==> src/rtl/trace_char_class.sv <==
// Character classifier: decimal digit, lowercase hex digit, nibble value.
// Purely combinational.
module trace_char_class (
  input  logic [7:0] char,
  output logic       is_dec,
  output logic       is_hex,
  output logic [3:0] hex_val
);

  logic is_af;

  assign is_dec  = (char >= 8'h30) && (char <= 8'h39);
  assign is_af   = (char >= 8'h61) && (char <= 8'h66);
  assign is_hex  = is_dec || is_af;
  assign hex_val = is_dec ? char[3:0] : char[3:0] + 4'd9;

endmodule

==> config.mk <==
export PLATFORM = asap7
export DESIGN_NAME = trace_char_class
export DESIGN_NICKNAME = d
export VERILOG_FILES = /design/src/rtl/trace_char_class.sv
export SDC_FILE = /design/constraint.sdc
export NUM_CORES = 1
export LEC_CHECK = 0
export BUFFER_PORTS_ARGS = -buffer_cell BUFx2_ASAP7_75t_R
export CORE_AREA = 1 1 5.1 5.3
export CORNER = BC
export DETAILED_ROUTE_END_ITERATION = 10
export DIE_AREA = 0 0 6.1 6.3
export GPL_ROUTABILITY_DRIVEN = 0
export MAX_ROUTING_LAYER = M5
export SETUP_SLACK_MARGIN = 10.0
export SYNTH_ARGS = -nofsm -noshare
export SYNTH_HDL_FRONTEND = slang
export SYNTH_SLANG_ARGS = --single-unit
export TNS_END_PERCENT = 100
==> constraint.sdc <==
# times in ps, capacitances in fF
create_clock -name vclk -period 420
set_clock_uncertainty 10 [all_clocks]
set_input_delay 84 -clock vclk [all_inputs]
set_output_delay 84 -clock vclk [all_outputs]
set_load 5 [all_outputs]
==> flow_summary.yaml, run 1 <==
run_status:
  status: "completed"
global_routing:
  grt_pass1_wl_um: 105
  grt_max_degree: 8
  first_global_vias: 276
  grt_overflow_total: 0
  grt_use_total_pct: 2.62
layout:
  regArea_um2: 0
  diodes: 0
  fillCellCount: 88
  design_area_um2: 4.36
  fin_nets: 50
  clkbuf_count: 0
  layout-drive-gt1-share_pct: 57.5
  seq_cell_count: 0
  area_delta_synth_final_pct: 71.8
power:
  switching_share_pct: 54.1
  seqPwrFrac_pct: 0
  p_per_area_nw_per_um2: 2840
  p_int_mw: 0.00569
  power.share.combinational_pct: 100.0
  p_leak_nw: 2.27
  p_sw_mw: 0.00670
  p_clk_share_pct: 0
  ir_worst_vdd_mv: 0.311
timing:
  setup_tns_ps: 0
  min_period_over_period_pct: 71.7
  final-hold-violation-count: 0
  slew_headroom_pct: 91.7
  maxSlewViolCount: 0
  period_needed_ps: 301
  rsz0062_at_grt: "no"
  worst_slew_pin_slew_ps: 26.4
  clock.fmax_mhz: 3320
  setup_violations: 0
die:
  design.core.area_um2: 16.4
  num_rows: 15
  initial_core_util_pct: 15.5
  io_pins: 14
  dieArea_um2: 38.4
  die_h_um: 6.30
  dieWidth_um: 6.10
worst_setup_path:
  required_ps: 326
  critPathKind: "in -> out"
  cp-startpoint: "char[4]"
  arrival_ps: 207
  cp_num_cells: 6
  path_cells: "BUFx2 -> INVx1 -> OR4x1 -> AO21x2 -> XOR2x2 -> BUFx2"
  cp-end-kind: "output port"
  cp_max_fo: 4
  max_stage_delay_ps: 33
  critPathTopFamily: "buffers and inverters"
  slowest_stage: "OR4x1"
  start_kind: "input port"
  crit_buf_inv: 3
  cpMostUsedCell: "BUFx2"
worst_hold_path:
  whs_path_depth: 3
  holdCritStartpoint: "char[1]"
  holdPathEnd: "hex_val[1]"
  hp-class: "in -> out"
placement:
  numPortBuffers: 14
  dpl_cell_area_um2: 4.36
  post-dp-hpwl_um: 58.7
synth:
  syn_area_um2: 2.54
  ys_types: 16
  synth_area_leader_cell: "OAI21x1"
  synth_area_leaders: "OAI21x1 (14%), INVx1 (12%), AND4x1 (8.0%), OA21x2 (8.0%), AND2x2 (6.9%)"
  avgSynthCellArea_um2: 0.0940
  yosysSeqAreaShare_pct: 0
  syn_nets: 35
  syn_inst: 27
  yosysWarnings: 1
  netlist.area_leader.share_pct: 13.8
detailed_routing:
  ant_nets: 0
  drt-initial-drc-count: 7
  drc_errors: 0
  wl_per_cell_um: 0.929
  via_count: 275
  wl_um: 65
  via_per_inst: 3.93
  dr.pass1.iters: 3
flow_run:
  cap_violations: 0
clock_network:
  post_cts_resized: 0
  cts_setup_buffers: 0
  ctsHoldBuffers: 0
[power by group through the flow]
stage	logic [mW]	clock network [mW]	registers (mW)
floorplan	0.00805	0	0
global placement	0.0124	0	0
detailed placement	0.0125	0	0
CTS	0.0125	0	0
global route	0.0129	0	0
finish	0.0124	0	0
[metrics by stage]
stage | instances | util (%) | setup slack (ps) | hold WS (ps) | power (mW)
2_1_floorplan | 27 | - | 149 | 176 | 0.00805
3_3_place_gp | 70 | 26.6 | 120 | 205 | 0.0124
3_5_place_dp | 70 | 26.6 | 120 | 206 | 0.0125
4_1_cts | 70 | 26.6 | 119 | 206 | 0.0125
5_1_grt | 70 | 26.6 | 117 | 207 | 0.0129
6_report | 70 | 26.6 | 119 | 205 | 0.0124
[worst min-delay path: cells and delay by family]
kind	cells	cell delay, ps
compound gates	1	14
buf+inv	2	32
[cells by family after synthesis]
family,share of synthesized area [%]
AOI/OAI and AO/OA,38.5
xor gates and xnor gates,12.6
buffers and inverters,14.9
and+or+nand+nor,33.9
[cell usage after synthesis]
library cell  instances
AND2x2                2
AND4x1                2
AOI211x1              1
OR2x2                 1
OAI21x1               3
OR3x1                 1
INVx1                 7
OR5x1                 1
AND3x1                1
BUFx2                 1
XNOR2x2               1
AO22x2                1
XOR2x2                1
OA21x2                2
AO21x2                1
OR4x1                 1
[placed cells by master, fill, tap and decap left out, types with 2 or more instances in the layout]
cell type	Yosys	routed
AND4x1	2	2
BUFx2	1	14
OAI21x1	3	3
AND2x2	2	2
INVx1	7	7
OA21x2	2	2
[layout make-up]
| type | count | area (um2) | area share, % |
|---|---|---|---|
| Multi-Input combinational cell | 19 | 2.16 | 49.5 |
| Inverter | 7 | 0.306 | 7.02 |
| Timing Repair Buffer | 14 | 1.02 | 23.4 |
| Tap cell | 30 | 0.875 | 20.1 |
[routing by layer]
| layer | routed length [um] | vias to the layer above | GRT usage, % | part of all wire (%) |
|---|---|---|---|---|
| M1 | - | 120 | - | - |
| M2 | 30 | 135 | 5.70 | 46 |
| M5 | 4 | 0 | 0.871 | 6.2 |
| M3 | 22 | 16 | 3.01 | 34 |
| M7 | 0 | - | - | 0 |
| M6 | 0 | 0 | - | 0 |
| M4 | 7 | 4 | 0.459 | 11 |
[worst max-delay path by stage]
stage / slack (ps) / end
floorplan: 149 / hex_val[0]
global placement: 120 / hex_val[0]
detailed placement: 120 / hex_val[0]
CTS: 119 / hex_val[0]
global route: 117 / hex_val[0]
finish: 119 / hex_val[0]
Note: power is estimated with default switching activity, not from simulation.
==> inputs of run 2 (changes only) <==
==> constraint.sdc (replaced) <==
# times in ps, capacitances in fF
create_clock -name vclk -period 295
set_clock_uncertainty 10 [all_clocks]
set_input_delay 59 -clock vclk [all_inputs]
set_output_delay 59 -clock vclk [all_outputs]
set_load 5 [all_outputs]
==> run 2 against run 1 <==
  * Non-clock buffer count stayed put
  * Global-route usage is 0.15 points lower
  * Via count is 1.5% higher
  * First-iteration DRC count up 71%
  * Sequential cell count stayed put
  * Utilization unchanged
  * Hold slack worse by 50 ps
  * Combinational power rose by 42%
  * Final cell count is the same
  * Critical path depth unchanged
  * Sequential share of layout area stayed put
  * Routed wire length fell by 3.1%
==> flow_summary.yaml, run 2 (synthesis results as in run 1) <==
timing:
  min_period_over_period_pct: 84.8
  maxSlewViolCount: 0
  final-hold-violation-count: 0
  period_needed_ps: 250
  slew_headroom_pct: 91.5
  worst_slew_pin_slew_ps: 27.4
  setup_tns_ps: 0
  clock.fmax_mhz: 4000
  rsz0062_at_grt: "no"
  setup_violations: 0
clock_network:
  ctsHoldBuffers: 0
  post_cts_resized: 0
  cts_setup_buffers: 0
power:
  p_per_area_nw_per_um2: 4040
  total_power_mw: 0.0176
  p_leak_nw: 2.27
  ir_worst_vdd_mv: 0.558
layout:
  fillCellCount: 88
  fin_nets: 50
  regArea_um2: 0
  final_common_cell: "BUFx2"
  multi_input_area_um2: 2.16
  design_area_um2: 4.36
  area_delta_synth_final_pct: 71.8
  diodes: 0
  seq_cell_count: 0
  fin_cells: 70
  mostFrequentLayoutCells: "BUFx2 (14), INVx1 (7), OAI21x1 (3)"
  clkbuf_count: 0
  fin_util_pct: 26.6
  layout-drive-gt1-share_pct: 57.5
flow_run:
  cap_violations: 0
detailed_routing:
  via_per_inst: 3.99
  ant_nets: 0
  wl_per_cell_um: 0.900
  drt-initial-drc-count: 12
  dr.pass1.iters: 2
  drc_errors: 0
  via_count: 279
  wl_um: 63
worst_setup_path:
  critPathKind: "in -> out"
  required_ps: 226
  cp_max_fo: 4
  arrival_ps: 181
  start_kind: "input port"
  cp-end-kind: "output port"
run_status:
  status: "completed"
die:
  dieWidth_um: 6.10
  num_rows: 15
  dieArea_um2: 38.4
  die_h_um: 6.30
  design.core.area_um2: 16.4
  io_pins: 14
  initial_core_util_pct: 15.5
placement:
  dp_cells: 70
  post-dp-hpwl_um: 55.5
  dpl_cell_area_um2: 4.36
  numPortBuffers: 14
global_routing:
  grt_max_degree: 8
  grt_use_total_pct: 2.47
  first_global_vias: 268
  grt_pass1_wl_um: 99
  grt_overflow_total: 0
worst_hold_path:
  whs_path_depth: 3
  hp-class: "in -> out"
run 2: cell counts in the layout (fill, tap and decap cells not counted):
Identical to the previous run, type by type.
run 2: report_power, final:
group	leakage (nW)	internal (mW)	switching, mW
logic	2.27	0.00810	0.00951
clock network	0	0	0
registers	0	0	0
run 2: worst paths after layout:
| kind | startpoint | end | slack (ps) |
|---|---|---|---|
| worst max-delay path | char[4] | hex_val[0] | 45 |
| worst min-delay path | char[1] | hex_val[1] | 155 |
run 2: final cells by class:
cell class / count / area share (%)
multi-input combinational: 19 / 49.5
timing repair buffer: 14 / 23.4
tap: 30 / 20.1
inverter: 7 / 7.02
run 2: stage by stage:
| step | worst slack (ps) | hold WS, ps |
|---|---|---|
| final | 44.8 | 155 |
| after global routing | 42.3 | 157 |
| after CTS | 44.5 | 155 |
| after detailed placement | 44.9 | 155 |
| after global placement | 45.5 | 155 |
| after floorplan | 74.4 | 126 |
run 2: layer usage:
| layer | global-route usage, % | part of all wire (%) | wire length (um) | vias to the layer above |
|---|---|---|---|---|
| M2 | 5.19 | 48 | 30 | 141 |
| M6 | - | 0 | 0 | 0 |
| M5 | 0.435 | 3.2 | 2 | 0 |
| M7 | - | 0 | 0 | - |
| M1 | - | - | - | 120 |
| M3 | 3.01 | 37 | 23 | 14 |
| M4 | 0.803 | 11 | 7 | 4 |
run 2: critical path, stage by stage:
cell    delay, ps
BUFx2          12
INVx1           6
OR4x1          32
AO21x2         26
XOR2x2         26
BUFx2          19
==> inputs of run 3 (changes only) <==
==> constraint.sdc (replaced) <==
# times in ps, capacitances in fF
create_clock -name vclk -period 236
set_clock_uncertainty 10 [all_clocks]
set_input_delay 47.2 -clock vclk [all_inputs]
set_output_delay 47.2 -clock vclk [all_outputs]
set_load 5 [all_outputs]
==> run 3 against run 2 <==
  * Routed wire length increased by 3.2%
  * Sequential share of layout area unchanged
  * Sequential cell count unchanged
  * Non-clock buffer count increased by 2
  * Count of clock-buffer cells in the layout unchanged
  * Via count increased by 4.3%
  * Final cell count increased by 2.9%
  * First-iteration DRC count decreased by 100%
  * Die area unchanged
  * Critical path type unchanged
  * Critical endpoint unchanged
==> flow_summary.yaml, run 3 (synthesis results as in run 1) <==
run_status:
  status: "completed"
worst_setup_path:
  crit_buf_inv: 3
  path_cells: "BUFx2 -> INVx1 -> OR4x1 -> AO21x2 -> XOR2x2 -> BUFx2"
  start_kind: "input port"
  cp-end-kind: "output port"
  cpMostUsedCell: "BUFx2"
  cp-startpoint: "char[5]"
  cp_max_fo: 4
  cp_num_cells: 6
  arrival_ps: 166
  slowest_stage: "OR4x1"
  critPathKind: "in -> out"
  critPathTopFamily: "buffers and inverters"
  max_stage_delay_ps: 31
  required_ps: 179
layout:
  clkbuf_count: 0
  fillCellCount: 97
  multi_input_area_um2: 2.16
  fin_nets: 52
  diodes: 0
  fin_util_pct: 27.6
  mostFrequentLayoutCells: "BUFx2 (14), INVx1 (7), OAI21x1 (3)"
  regArea_um2: 0
  seq_cell_count: 0
  area_delta_synth_final_pct: 78.7
  final_common_cell: "BUFx2"
  layout-drive-gt1-share_pct: 59.5
worst_hold_path:
  holdCritStartpoint: "char[1]"
  hp-class: "in -> out"
  whs_path_depth: 3
  holdPathEnd: "hex_val[1]"
detailed_routing:
  wl_per_cell_um: 0.903
  drc_errors: 0
  dr.pass1.iters: 1
  via_count: 291
  ant_nets: 0
  wl_um: 65
  drt-initial-drc-count: 0
  via_per_inst: 4.04
timing:
  clock.fmax_mhz: 4470
  final-hold-violation-count: 0
  worst_slew_pin_slew_ps: 27.1
  maxSlewViolCount: 0
  rsz0062_at_grt: "no"
  fin_hold_ws_ps: 132
  setup_violations: 0
  setup_ws_ps: 12.5
  period_needed_ps: 223
  min_period_over_period_pct: 94.7
  slew_headroom_pct: 91.5
  setup_tns_ps: 0
die:
  dieWidth_um: 6.10
  design.core.area_um2: 16.4
  initial_core_util_pct: 15.5
  die_h_um: 6.30
  num_rows: 15
  io_pins: 14
  dieArea_um2: 38.4
global_routing:
  grt_overflow_total: 0
  grt_use_total_pct: 2.60
  first_global_vias: 281
  grt_max_degree: 8
  grt_pass1_wl_um: 104
power:
  total_power_mw: 0.0225
  p_leak_nw: 2.55
  p_per_area_nw_per_um2: 4960
  ir_worst_vdd_mv: 0.666
clock_network:
  ctsHoldBuffers: 0
  post_cts_resized: 0
placement:
  numPortBuffers: 14
  post-dp-hpwl_um: 57.6
  place_ws_ps: 9.99
flow_run:
  cap_violations: 0
[run 3: final cells by class]
| class | instances | area share [%] |
|---|---|---|
| multi-input combinational | 19 | 47.6 |
| timing repair buffer | 16 | 26.4 |
| inverter | 7 | 6.75 |
| tap | 30 | 19.3 |
[run 3: how the worst max path moves through the flow]
stage	to	slack (ps)
global placement	hex_val[0]	10
CTS	hex_val[0]	11
global route	hex_val[0]	11
floorplan	hex_val[0]	39
detailed placement	hex_val[0]	10
finish	hex_val[0]	13
[run 3: where the power goes]
part           switching, mW  internal, mW
Clock                      0             0
Combinational         0.0120        0.0105
Sequential                 0             0
Total                 0.0120        0.0105
[run 3: per-layer routing]
| metal | vias up | wire length [um] | global-route usage, % |
|---|---|---|---|
| M7 | - | 0 | - |
| M6 | 0 | 0 | - |
| M5 | 0 | 3 | 0.544 |
| M4 | 4 | 8 | 0.573 |
| M3 | 16 | 25 | 3.25 |
| M2 | 147 | 28 | 5.49 |
| M1 | 124 | - | - |
[run 3: per-stage QoR]
stage / cell area (um2) / cells
final: 4.53 / 72
after global routing: 4.53 / 72
after CTS: 4.45 / 71
after detailed placement: 4.36 / 70
after global placement: 4.36 / 70
after floorplan: 2.54 / 27
[run 3: timing repair]
| action | 4_1_cts | 5_1_grt |
|---|---|---|
| setup endpoints to repair | 1 | 1 |
| setup buffers | 1 | 1 |
| pin swaps | 0 | 1 |
[run 3: tightest hold or removal path, stage by stage]
cell and delay [ps]:
BUFx2 14, AO22x2 14, BUFx2 18
